[config.mk]
export PLATFORM = ihp-sg13g2
export DESIGN_NAME = axi4_lite_master
export DESIGN_NICKNAME = d
export VERILOG_FILES = /design/src/rtl/axi4_lite_pkg.sv /design/src/rtl/axi4_lite_master.sv
export SDC_FILE = /design/constraint.sdc
export NUM_CORES = 1
export LEC_CHECK = 0
export BUFFER_PORTS_ARGS = -buffer_cell sg13g2_buf_4
export CORE_ASPECT_RATIO = 0.7
export CORE_MARGIN = 20
export CORE_UTILIZATION = 35
export CTS_CLUSTER_DIAMETER = 150
export DETAILED_ROUTE_END_ITERATION = 12
export SYNTH_ARGS = -nofsm -noshare
export SYNTH_HDL_FRONTEND = slang
export SYNTH_SLANG_ARGS = --single-unit
[constraint.sdc]
create_clock -name clk_i -period 2.9 [get_ports clk_i]
set_input_delay 0.58 -clock clk_i [delete_from_list [all_inputs] [get_ports clk_i]]
set_output_delay 0.58 -clock clk_i [all_outputs]
set_load 0.005 [all_outputs]
[src/rtl/axi4_lite_pkg.sv]
// axi4_lite_pkg: response codes and initiator FSM states shared by the AXI4-Lite master.
package axi4_lite_pkg;

    typedef enum logic [1:0] {
        OKAY   = 2'b00,
        EXOKAY = 2'b01,
        SLVERR = 2'b10,
        DECERR = 2'b11
    } axi_resp_t;

    typedef enum logic [2:0] {
        IDLE,
        WR_ADDR_DATA,
        WR_RESP,
        RD_ADDR,
        RD_DATA,
        RESPOND
    } axi4_lite_master_state_t;

endpackage

[src/rtl/axi4_lite_master.sv]
// axi4_lite_master: single-outstanding AXI4-Lite initiator bridging a cmd/rsp stream onto AW/W/B and AR/R.
module axi4_lite_master
    import axi4_lite_pkg::*;
#(
    parameter int ADDR_WIDTH = 32,
    parameter int DATA_SIZE  = 32
) (
    input  logic                   clk_i,
    input  logic                   rst_clk_i,
    input  logic                   cmd_valid_i,
    output logic                   cmd_ready_o,
    input  logic                   cmd_write_i,
    input  logic [ADDR_WIDTH-1:0]  cmd_address_i,
    input  logic [DATA_SIZE-1:0]   cmd_data_i,
    input  logic [DATA_SIZE/8-1:0] cmd_strb_i,
    output logic                   rsp_valid_o,
    input  logic                   rsp_ready_i,
    output logic                   rsp_write_o,
    output logic [DATA_SIZE-1:0]   rsp_data_o,
    output logic [1:0]             rsp_resp_o,
    output logic [ADDR_WIDTH-1:0]  write_address_o,
    output logic                   write_address_valid_o,
    input  logic                   write_address_ready_i,
    output logic [DATA_SIZE-1:0]   write_data_o,
    output logic [DATA_SIZE/8-1:0] write_data_strb_o,
    output logic                   write_data_valid_o,
    input  logic                   write_data_ready_i,
    input  logic [1:0]             write_response_i,
    input  logic                   write_response_valid_i,
    output logic                   write_response_ready_o,
    output logic [ADDR_WIDTH-1:0]  read_address_o,
    output logic                   read_address_valid_o,
    input  logic                   read_address_ready_i,
    input  logic [DATA_SIZE-1:0]   read_data_i,
    input  logic [1:0]             read_data_response_i,
    input  logic                   read_data_valid_i,
    output logic                   read_data_ready_o
);

    axi4_lite_master_state_t state_q, state_d;
    logic                   cmd_ready_q, cmd_ready_d;
    logic                   write_q, write_d;
    logic [ADDR_WIDTH-1:0]  addr_q, addr_d;
    logic [DATA_SIZE-1:0]   data_q, data_d;
    logic [DATA_SIZE/8-1:0] strb_q, strb_d;
    logic                   aw_done_q, aw_done_d;
    logic                   w_done_q, w_done_d;
    logic [DATA_SIZE-1:0]   rsp_data_q, rsp_data_d;
    axi_resp_t              rsp_resp_q, rsp_resp_d;

    // Every handshake output is a pure decode of registered state, never of an incoming ready.
    assign cmd_ready_o            = cmd_ready_q;
    assign write_address_o        = addr_q;
    assign write_address_valid_o  = (state_q == WR_ADDR_DATA) && !aw_done_q;
    assign write_data_o           = data_q;
    assign write_data_strb_o      = strb_q;
    assign write_data_valid_o     = (state_q == WR_ADDR_DATA) && !w_done_q;
    assign write_response_ready_o = state_q == WR_RESP;
    assign read_address_o         = addr_q;
    assign read_address_valid_o   = state_q == RD_ADDR;
    assign read_data_ready_o      = state_q == RD_DATA;
    assign rsp_valid_o            = state_q == RESPOND;
    assign rsp_write_o            = write_q;
    assign rsp_data_o             = rsp_data_q;
    assign rsp_resp_o             = rsp_resp_q;

    always_comb begin
        state_d    = state_q;
        write_d    = write_q;
        addr_d     = addr_q;
        data_d     = data_q;
        strb_d     = strb_q;
        aw_done_d  = aw_done_q;
        w_done_d   = w_done_q;
        rsp_data_d = rsp_data_q;
        rsp_resp_d = rsp_resp_q;
        case (state_q)
            IDLE: if (cmd_valid_i && cmd_ready_q) begin
                write_d   = cmd_write_i;
                addr_d    = cmd_address_i;
                data_d    = cmd_data_i;
                strb_d    = cmd_strb_i;
                aw_done_d = 1'b0;
                w_done_d  = 1'b0;
                state_d   = cmd_write_i ? WR_ADDR_DATA : RD_ADDR;
            end
            WR_ADDR_DATA: begin
                aw_done_d = aw_done_q || (write_address_valid_o && write_address_ready_i);
                w_done_d  = w_done_q || (write_data_valid_o && write_data_ready_i);
                state_d   = (aw_done_d && w_done_d) ? WR_RESP : WR_ADDR_DATA;
            end
            WR_RESP: if (write_response_valid_i) begin
                rsp_data_d = '0;
                rsp_resp_d = axi_resp_t'(write_response_i);
                state_d    = RESPOND;
            end
            RD_ADDR: state_d = read_address_ready_i ? RD_DATA : RD_ADDR;
            RD_DATA: if (read_data_valid_i) begin
                rsp_data_d = read_data_i;
                rsp_resp_d = axi_resp_t'(read_data_response_i);
                state_d    = RESPOND;
            end
            RESPOND: state_d = rsp_ready_i ? IDLE : RESPOND;
            default: state_d = IDLE;
        endcase
        cmd_ready_d = state_d == IDLE;
    end

    always_ff @(posedge clk_i or posedge rst_clk_i) begin
        if (rst_clk_i) begin
            state_q     <= IDLE;
            cmd_ready_q <= 1'b0;
            write_q     <= 1'b0;
            addr_q      <= '0;
            data_q      <= '0;
            strb_q      <= '0;
            aw_done_q   <= 1'b0;
            w_done_q    <= 1'b0;
            rsp_data_q  <= '0;
            rsp_resp_q  <= OKAY;
        end else begin
            state_q     <= state_d;
            cmd_ready_q <= cmd_ready_d;
            write_q     <= write_d;
            addr_q      <= addr_d;
            data_q      <= data_d;
            strb_q      <= strb_d;
            aw_done_q   <= aw_done_d;
            w_done_q    <= w_done_d;
            rsp_data_q  <= rsp_data_d;
            rsp_resp_q  <= rsp_resp_d;
        end
    end

endmodule

## After elaboration in Yosys (flattened, before gate mapping)

Cells that the tools add are included.

- Register bits: 109
- Bits in latches: 0
- Bits in writable memories: 0
- Memory bits (read-only): 0
- Input port bits: 114
- Output and inout port bits: 142
- Logic and storage cells: 52
- Memories kept: 0

- Add/sub/neg operators: 0
- Multiply operators: 0
- Div/mod/pow operators: 0
- Magnitude comparators: 0
- Eq/ne operators: 8
- Shift operators: 0
- Multiplexer cells: 17
- Bitwise operators: 0
- Reductions and logical operators: 17

Operators with widths:

| cell | number |
|---|---|
| $mux 32 | 2 |
| $pmux 32 s2 | 1 |
| $pmux 3 s6 | 1 |
| $mux 3 | 5 |
| $mux 2 | 4 |
| $eq 3x2->1 const B | 2 |
| $eq 3x3->1 const B | 2 |
| $logic_and 1x1->1 | 6 |
| $logic_not 3->1 | 2 |
| $ne 2x2->1 const B | 3 |
| $pmux 1 s2 | 2 |
| $pmux 2 s2 | 1 |
| $reduce_and 2->1 | 2 |
| $reduce_bool 2->1 | 2 |
| $eq 3x1->1 const B | 1 |
| $reduce_and 3->1 | 1 |
| $logic_not 1->1 | 2 |
| $logic_or 1x1->1 | 2 |
| $mux 1 | 1 |

## Logic depth before layout (Yosys ltp)

Gate-level depths: netlist of the first run.

- Depth in word-level cells: 8
- Gate-level depth with buffers: 7
- Gate-level depth less buffers: 4

## Least setup slack after synthesis of the first run

No wires, ideal clock.

- Kind: input port to flip-flop
- Start: input port cmd_valid_i
- End: register addr_q[0], in the netlist read_address_o[0]
- Arrival time: 1.132 ns
- Slack: 1.646 ns
- Stages: 5
- Path through: nand2_2 nor4_2 buf_8 buf_16 mux2_1

- Longest elaborated chain between the ends: 2

RTL lines:

| element | line | source |
|---|---|---|
| start: declaration | axi4_lite_master.sv:10 | `input logic cmd_valid_i,` |
| $logic_and 1x1->1 | axi4_lite_master.sv:78 | `IDLE: if (cmd_valid_i && cmd_ready_q) begin` |
| $reduce_and 2->1 (no source line) | -- |  |
| end signal: assignment | axi4_lite_master.sv:125 | `addr_q <= addr_d;` |
| end: declaration | axi4_lite_master.sv:43 | `logic [ADDR_WIDTH-1:0] addr_q, addr_d;` |

Every way passes these cells.
A chain may end at the register's enable or synchronous reset.

## Final worst setup path of the first run

- Start: input port cmd_valid_i
- End: register addr_q[1], in the netlist read_address_o[1]

The elaborated chain is that of the path after synthesis.

==> results of run 1 <==
[kinds of logic (layout without fill, tap and decap cells)]
logic type             after synthesis  after routing  share of synthesized area, %
AO/OA/AOI/OAI                       41             41                          4.46
flip-flops                         109            109                          61.9
AND/OR/NAND/NOR                     93             93                          8.67
buffers and inverters               60            327                          9.55
multiplexers                        73             73                          15.4
[state kept, by name, summed over array words and instances, names as in the netlist]
name and count:
read_address_o 32, rsp_resp_o 2, state_q 3, write_data_o 32
aw_done_q 1, rsp_data_o 32, rsp_write_o 1, w_done_q 1
cmd_ready_o 1, write_data_strb_o 4
[per-layer routing]
layer	routed length [um]	share of wire, %	track usage, %
Metal5	0	0	0
Metal3	11300	53	13.7
Metal4	187	0.87	0
Metal2	10000	47	15.4
[cell usage in the layout (no fill, tap or decap), drive strengths merged, types with 2 or more instances in the layout]
cell	n
buf	318
dfrbpq	109
mux2	73
nand2	68
o21ai	33
inv	9
nor2	8
a21oi	4
nand3b	3
nor3	3
or2	3
nand2b	2
and2	2
nor2b	2
a22oi	2
[metrics by stage]
step	std cells	util (%)
floorplan	376	-
global placement	623	49.3
detailed placement	623	49.3
CTS	643	52.5
global route	643	52.5
finish	643	52.5
[final cells by class]
cell class | instances | share of cell area [%]
flip-flops and latches | 109 | 42.3
clock buffers | 17 | 5.93
inverters | 6 | 0.258
repair buffers | 301 | 32.0
clock inverters | 3 | 0.129
multi-input cells | 207 | 19.5
[power by group through the flow]
stage	clock network (mW)	logic, mW	registers, mW
2_1_floorplan	0	0.930	3.25
3_3_place_gp	0	2.01	3.33
3_5_place_dp	0	2.06	3.33
4_1_cts	1.27	2.05	3.33
5_1_grt	1.32	2.16	3.39
6_report	1.24	2.01	3.32
[tightest hold or removal path: cells and delay by family, from the launching register on]
| kind | cells | cell delay [ns] |
|---|---|---|
| AOI/OAI and AO/OA | 1 | 0.04 |
| and+or+nand+nor | 1 | 0.04 |
| DFF | 1 | 0.18 |
[worst max path at each step]
| stage | from | endpoint | cells after the start |
|---|---|---|---|
| 3_3_place_gp | cmd_valid_i | read_address_o[0]$_DFFE_PP0P_ | 6 |
| 4_1_cts | state_q[0]$_DFF_PP0_ | write_data_valid_o | 5 |
| 2_1_floorplan | rst_clk_i | aw_done_q$_DFFE_PP0P_ | 1 |
| 3_5_place_dp | cmd_valid_i | read_address_o[2]$_DFFE_PP0P_ | 6 |
| 5_1_grt | state_q[2]$_DFF_PP0_ | read_address_o[1]$_DFFE_PP0P_ | 5 |
| 6_report | cmd_valid_i | read_address_o[1]$_DFFE_PP0P_ | 6 |
==> metrics.txt, run 1 <==
RR Startpoint state_q[2]$_DFF_PP0_; hpwl dp 18500 um; failing checks max-fanout violations; register area 5340 sq um; I/O Pins 256; combinational share of power 30.6%; ranking of synthesized cells by area dfrbpq_1 (62%), mux2_1 (15%), nand2_1 (5.6%); Sequential Power Share 50.5%; FF-to-FF End read_address_o[1]$_DFFE_PP0P_; Max Clk Rate 589 MHz; Final nets 756; max-fanout violation count 1; Sink Count 109; Tmin final 1.70 ns; Post-synth top cells dfrbpq_1 (109), mux2_1 (72), nand2_1 (67); share of layout cells above drive strength 1 43.5%; CP endpoint kind flip-flop; DIE HEIGHT 171 um; average vias per placed instance 5.43; latest clock arrival within the worst-skew pair 0.29 ns; Fin Setup TNS 0 ns; std cell rows 34; CP Cell Sequence buf_4 > nand2_2 > nor4_2 > buf_1 > buf_1 > mux2_1; Finish-stage setup viols 0; 1st-pass router iterations 4; number of diodes 0; gpl congestion 0.613; first-pass GRT wire length 30800 um; GRT overflow 0; clock-pin slew on the worst setup and hold paths 0.03 ns; Setup WS post-layout 1.20 ns; Mapped Nets 490; most frequent CP cell buf_1; Total GRT Usage 7.23%; initial antenna violation count 0; Core Area 24100 sq um; dpl ws 0.893 ns; pwr dens 520 nW/um^2; Tap Count 0; WP data required 3.07 ns; R2R setup slack 1.22 ns; Die W 228 um; clock power share 18.9%; sequential element share of the synthesized area 61.9%; die area 39000 sq um; Vias 3494; crit start category primary input; Tot Pwr 6.58 mW; drt wl/cell 33.4 um; Slowest cell on crit path nor4_2; Slew Viols, Final 0; CTS tree done; Critical Path AT 1.87 ns; Yosys top cell area share 61.9%; Yosys reg bits 109; count of warnings emitted by yosys 1; WP buf/inv 3; Primary FF master, synth dfrbpq_1; vias in the first global route 4014; TritonCTS buffer count 17; Starting Density 35.8%; DRC 0; critical path's largest stage delay 0.41 ns; post-CTS setup buffer count 0; drt total wl 21500 um; Initial DRC Count 99; net switching power 1.41 mW; area of the multi-input gates 2460 sq um; Hold-fix buffers, CTS 0; outcome finished with violations; Worst-Margin Slew 0.516 ns; clock buffer depth 2; LEAKAGE 840 nW; CP top delay family buffers and inverters; dpl cell area 11900 sq um; area leader, netlist dfrbpq_1; Hold Path Sink rsp_data_o[21]$_DFFE_PP0P_; HP Class reg -> reg; Root Buffer buf_8; area growth from synthesis to layout 46.6%; synth unique cells 27; Int Power 5.17 mW; Min Hold Slack 0.287 ns; unrepaired setup endpoints after global routing no; Worst VDD drop 9.60 mV; Final Hold Viols 0; Max Cap Violations 0; Avg Cell Area, Syn 22.9 sq um; Clock Skew 0.00188 ns; crit-path max FO 8; hold path cells 2; kind of critical path in -> reg; final clock period utilization by the worst path 58.5%; synthesized instance count 376; Slew headroom 79.4%; largest net degree at the start of global routing 17; Layout fillers 1260; Sw Share 21.4%; Port Buf Inserts 255; PostCTS Resize Cnt 0; count leader, synth dfrbpq_1; final antenna-violating net count 0; reg2reg path depth 5; Hold Startpoint rsp_data_o[21]$_DFFE_PP0P_; cell area after synthesis 8620 sq um; CTS H-tree depth 4; Final Cell Area 12600 sq um
No activity file was read; power rests on OpenSTA's default activity.
==> run 2: changes to the inputs <==
==> constraint.sdc (replaced) <==
create_clock -name clk_i -period 1.8 [get_ports clk_i]
set_input_delay 0.36 -clock clk_i [delete_from_list [all_inputs] [get_ports clk_i]]
set_output_delay 0.36 -clock clk_i [all_outputs]
set_load 0.005 [all_outputs]
==> run 2 against run 1 <==
Against the previous run:
- the flow still finishes with violations (max-fanout violations)
- final cell count increased by 1.4%
- register-to-register slack got worse by 0.80 ns
- utilization increased by 0.44 points
- die area unchanged
- power increased by 62%
- first-iteration DRC count increased by 15%
- highest routed layer unchanged
==> metrics.txt, run 2 (synthesis results as in run 1) <==
post-CTS setup buffer count 0 (unchanged); outcome finished with violations; Root Buffer buf_8; I/O Pins 256 (unchanged); latest clock arrival within the worst-skew pair 0.30 ns (about the same); Slowest cell on crit path nor3_2; initial antenna violation count 0 (unchanged); Final nets 765 (+1.2%); Vias 3526 (+0.92%); Worst VDD drop 9.73 mV (+1.4%); die area 39000 sq um (unchanged); DIE HEIGHT 171 um (unchanged); area growth from synthesis to layout 47.8%; Clock Skew 0.00672 ns (+0.00483 ns); wl on Metal2 9950 um (-0.56%); pwr dens 835 nW/um^2 (+60%); Slew headroom 89.1% (+9.7 points); LEAKAGE 841 nW (about the same); vias in the first global route 4104 (+2.2%); unrepaired setup endpoints after global routing no; 1st-pass router iterations 4 (unchanged); drt total wl 21400 um (-0.28%); gpl congestion 0.634 (+3.5%); critical path's largest stage delay 0.28 ns (-0.13 ns); final clock period utilization by the worst path 82.4%; final antenna-violating net count 0 (unchanged); crit start category flip-flop; Sink Count 109 (unchanged); CP endpoint kind primary output; Metal4 routed WL 62 um (-67%); Die W 228 um (unchanged); Worst-Margin Slew 0.274 ns (-0.242 ns); drt wl/cell 32.8 um (-1.7%); average vias per placed instance 5.41 (-0.48%); Tap Count 0 (unchanged); CTS tree done; Total GRT Usage 7.30% (+0.070 points); R2R setup slack 0.42 ns (-0.80 ns); DR WL Metal3 11400 um (+1.1%); placed insts 632 (+1.4%); Starting Density 35.8% (unchanged); first-pass GRT wire length 30700 um (-0.37%); WP data required 1.44 ns (-1.63 ns); Initial DRC Count 114 (+15%); PostCTS Resize Cnt 0 (unchanged); clock-pin slew on the worst setup and hold paths 0.03 ns (about the same); Max Clk Rate 675 MHz; TritonCTS buffer count 17 (unchanged); clock buffer depth 2 (unchanged); Slew Viols, Final 0 (unchanged); Max Cap Violations 0 (unchanged); largest net degree at the start of global routing 17 (unchanged); CTS H-tree depth 4 (unchanged); DRC 0 (unchanged); HP Class in -> reg; Final Hold Viols 0 (unchanged); number of diodes 0 (unchanged); commonest non-fill, non-tap cell in the layout buf_4; kind of critical path reg -> out; GRT overflow 0 (unchanged); Port Buf Inserts 255 (unchanged); Layout fillers 1244 (-1.3%); share of layout cells above drive strength 1 43.9% (+0.32 points); max-fanout violation count 1 (unchanged); Fin Setup TNS 0 ns (unchanged); CP Cell Sequence buf_1 > nor3_2 > buf_4; Non-Filler Instances 652 (+1.4%); Critical Path AT 1.12 ns (-0.75 ns); hpwl dp 18400 um (-0.52%); Hold-fix buffers, CTS 0 (unchanged); CP top delay family buffers and inverters; WP buf/inv 2 (-1); most frequent cells in the layout buf_4 (255), dfrbpq_1 (109), mux2_1 (72); failing checks max-fanout violations; std cell rows 34 (unchanged); Finish-stage setup viols 0 (unchanged); Core Area 24100 sq um (unchanged); Tmin final 1.48 ns; crit-path max FO 8 (unchanged)
==> run 2: cell types whose count changed in the layout (fill, tap and decap cells not counted), sizes merged <==
cell / previous run / this run
buf: 318 / 327
==> run 2: cell type report <==
class	count	area (sq um)	share of cell area (%)
inverter	6	34.5	0.271
timing repair buffer	310	4140	32.5
clock buffer	17	749	5.88
sequential	109	5340	41.9
multi-input combinational	207	2460	19.3
clock inverter	3	16.3	0.128
==> run 2: through the flow <==
stage | worst slack [ns] | utilization (%) | hold slack (ns) | power [mW] | area [sq um]
after floorplan | 0.278 | - | 0.270 | 6.72 | 8620
after global placement | 0.343 | 49.8 | 0.274 | 8.64 | 12000
after detailed placement | 0.296 | 49.8 | 0.279 | 8.70 | 12000
after CTS | 0.319 | 53.0 | 0.211 | 10.7 | 12700
after global routing | 0.216 | 53.0 | 0.207 | 11.1 | 12700
final | 0.317 | 53.0 | 0.231 | 10.6 | 12700
==> run 2: worst paths after layout <==
check	startpoint	end	depth (start not counted)
max in group asynchronous	rst_clk_i	read_address_o[18]$_DFFE_PP0P_	5
min	read_data_i[29]	rsp_data_o[29]$_DFFE_PP0P_	3
min in group asynchronous	rst_clk_i	rsp_data_o[20]$_DFFE_PP0P_	2
min reg2reg	rsp_data_o[7]$_DFFE_PP0P_	rsp_data_o[7]$_DFFE_PP0P_	2
max reg2reg	state_q[1]$_DFF_PP0_	rsp_data_o[15]$_DFFE_PP0P_	8
max	state_q[1]$_DFF_PP0_	read_data_ready_o	3
==> run 2: worst reg2reg max path, delay by kind of cell, from the launching register on <==
| kind | cells | stage delay [ns] |
|---|---|---|
| AOI/OAI and AO/OA | 2 | 0.19 |
| buffers and inverters | 4 | 0.65 |
| DFF | 1 | 0.22 |
| and+or+nand+nor | 2 | 0.20 |
==> run 2: metal layers <==
layer	GRT usage [%]	up-vias	share of wire [%]
Metal5	0	-	0
Metal4	0	0	0.29
Metal3	13.9	24	53
Metal2	15.4	1635	46
Metal1	-	1867	-
==> run 2: report_power, final <==
part	switching (mW)	internal (mW)
combinational	1.09	2.17
sequential	0.516	4.84
clock	0.681	1.34
total	2.29	8.35
==> run 3: changes to the inputs <==
--- a/config.mk
+++ b/config.mk
@@ -11,6 +11,7 @@
 export CORE_UTILIZATION = 35
 export CTS_CLUSTER_DIAMETER = 150
 export DETAILED_ROUTE_END_ITERATION = 12
+export PLACE_DENSITY = 0.66
 export SYNTH_ARGS = -nofsm -noshare
 export SYNTH_HDL_FRONTEND = slang
 export SYNTH_SLANG_ARGS = --single-unit
==> constraint.sdc (replaced) <==
create_clock -name clk_i -period 1.3 [get_ports clk_i]
set_input_delay 0.26 -clock clk_i [delete_from_list [all_inputs] [get_ports clk_i]]
set_output_delay 0.26 -clock clk_i [all_outputs]
set_load 0.005 [all_outputs]
==> run 3 against run 2 <==
Against the previous run:
- the run still ends with max-fanout violations unresolved
- utilization grew 0.95 points
- clock-buffer cell count is the same
- global-route usage is essentially flat
- register-to-register slack lost 0.27 ns
- critical path type unchanged
==> metrics.txt, run 3 (synthesis results as in run 1) <==
outcome finished with violations; failing checks max-fanout violations; Slew headroom 90.8% (+1.8 points); RR Startpoint state_q[2]$_DFF_PP0_; Hold Startpoint read_data_i[26]; drt wl/cell 32.8 um (-0.21%); CTS H-tree depth 4 (unchanged); DRC 0 (unchanged); Core Area 24100 sq um (unchanged); crit start category flip-flop; max-fanout violation count 1 (unchanged); largest net degree at the start of global routing 17 (unchanged); dpl cell area 12100 sq um (+0.95%); Initial DRC Count 108 (-5.3%); Critical Path AT 1.00 ns (-0.12 ns); Vias 3517 (-0.26%); CTS tree done; crit-path max FO 5 (-3); Final nets 773 (+1.0%); latest clock arrival within the worst-skew pair 0.30 ns (about the same); I/O Pins 256 (unchanged); Die W 228 um (unchanged); DIE HEIGHT 171 um (unchanged); std cell rows 34 (unchanged); Root Buffer buf_8; most frequent cells in the layout buf_4 (257), dfrbpq_1 (106), mux2_1 (72); pwr dens 1150 nW/um^2 (+38%); kind of critical path reg -> out; average vias per placed instance 5.33 (-1.5%); Final Cell Area 13000 sq um (+1.8%); GRT overflow 0 (unchanged); area growth from synthesis to layout 50.4%; CP endpoint kind primary output; Fin Setup TNS 0 ns (unchanged); first-pass GRT wire length 31400 um (+2.3%); LEAKAGE 824 nW (-2.1%); final clock period utilization by the worst path 96.9%; share of layout cells above drive strength 1 46.1% (+2.2 points); drt total wl 21600 um (+1.0%); clock-pin slew on the worst setup and hold paths 0.03 ns (about the same); Worst setup startpoint state_q[2]$_DFF_PP0_; vias in the first global route 4069 (-0.85%); Port Buf Inserts 255 (unchanged); Max Clk Rate 794 MHz; Final Hold Viols 0 (unchanged); Worst-Margin Slew 0.230 ns (-0.0449 ns); Slew Viols, Final 0 (unchanged); Total GRT Usage 7.35% (+0.048 points); Starting Density 35.8% (unchanged); Hold-fix buffers, CTS 0 (unchanged); Max Cap Violations 0 (unchanged); Sink Count 109 (unchanged); TritonCTS buffer count 17 (unchanged); WP data required 1.04 ns (-0.40 ns); Tap Count 0 (unchanged); Clock Skew 0.00867 ns (+0.00195 ns); HP Class in -> reg; clock buffer depth 2 (unchanged); final antenna-violating net count 0 (unchanged); die area 39000 sq um (unchanged); hpwl dp 18500 um (+0.74%); number of diodes 0 (unchanged); 1st-pass router iterations 4 (unchanged); gpl congestion 0.631 (-0.46%); commonest non-fill, non-tap cell in the layout buf_4; Finish-stage setup viols 0 (unchanged); initial antenna violation count 0 (unchanged); Worst VDD drop 19.1 mV (+96%); Tmin final 1.26 ns; unrepaired setup endpoints after global routing yes
==> run 3: cell count changes in the layout (fill, tap and decap cells not counted), sizes merged <==
cell  before  now
buf      327  335
==> run 3: layout make-up <==
| type | instances | area [sq um] |
|---|---|---|
| Clock buffer | 17 | 749 |
| Clock inverter | 3 | 16.3 |
| Multi-Input combinational cell | 207 | 2470 |
| Sequential cell | 109 | 5350 |
| Timing Repair Buffer | 318 | 4350 |
| Fill cell | 1265 | 11100 |
| Inverter | 6 | 38.1 |
==> run 3: where the power goes <==
group          internal, mW  switching [mW]
logic                  3.17            1.55
registers              6.71           0.705
clock network          1.85           0.930
==> run 3: metrics by stage <==
stage | std cells | hold WS (ns) | setup slack [ns] | utilization [%] | total power [mW]
floorplan | 376 | 0.270 | 0.329 | - | 9.30
global placement | 635 | 0.274 | 0.105 | 50.3 | 12.0
detailed placement | 635 | 0.278 | 0.0952 | 50.3 | 12.1
CTS | 656 | 0.112 | 0.00600 | 53.5 | 15.0
global route | 660 | 0.0893 | -0.0475 | 53.9 | 15.6
finish | 660 | 0.128 | 0.0399 | 53.9 | 14.9
==> run 3: repair_timing <==
action / in CTS / in global routing
setup buffers: 1 / 4
setup endpoints to repair: 5 / 4
resized for setup: 8 / 8
==> run 3: final timing paths <==
path | end | slack [ns] | depth (start not counted)
worst min register to register | rsp_data_o[26]$_DFFE_PP0P_ | 0.28 | 2
min in group asynchronous | rsp_data_o[22]$_DFFE_PP0P_ | 0.28 | 3
worst min-delay path | rsp_data_o[26]$_DFFE_PP0P_ | 0.13 | 3
worst max-delay path | write_data_valid_o | 0.04 | 5
max in group asynchronous | rsp_data_o[11]$_DFFE_PP0P_ | 0.62 | 4
worst max register to register | read_address_o[24]$_DFFE_PP0P_ | 0.15 | 6
==> run 3: critical path: stages, from the launching register on <==
cell	delay, ns
dfrbpq_2	0.21
buf_8	0.08
nand2b_1	0.09
or2_2	0.15
nor2_2	0.08
buf_8	0.09
==> run 3: metal layers <==
metal | vias to the layer above | wire length (um) | global-route usage (%)
Metal2 | 1606 | 10000 | 15.5
Metal5 | - | 0 | 0
Metal1 | 1889 | - | -
Metal4 | 0 | 139 | 0
Metal3 | 22 | 11400 | 14.0
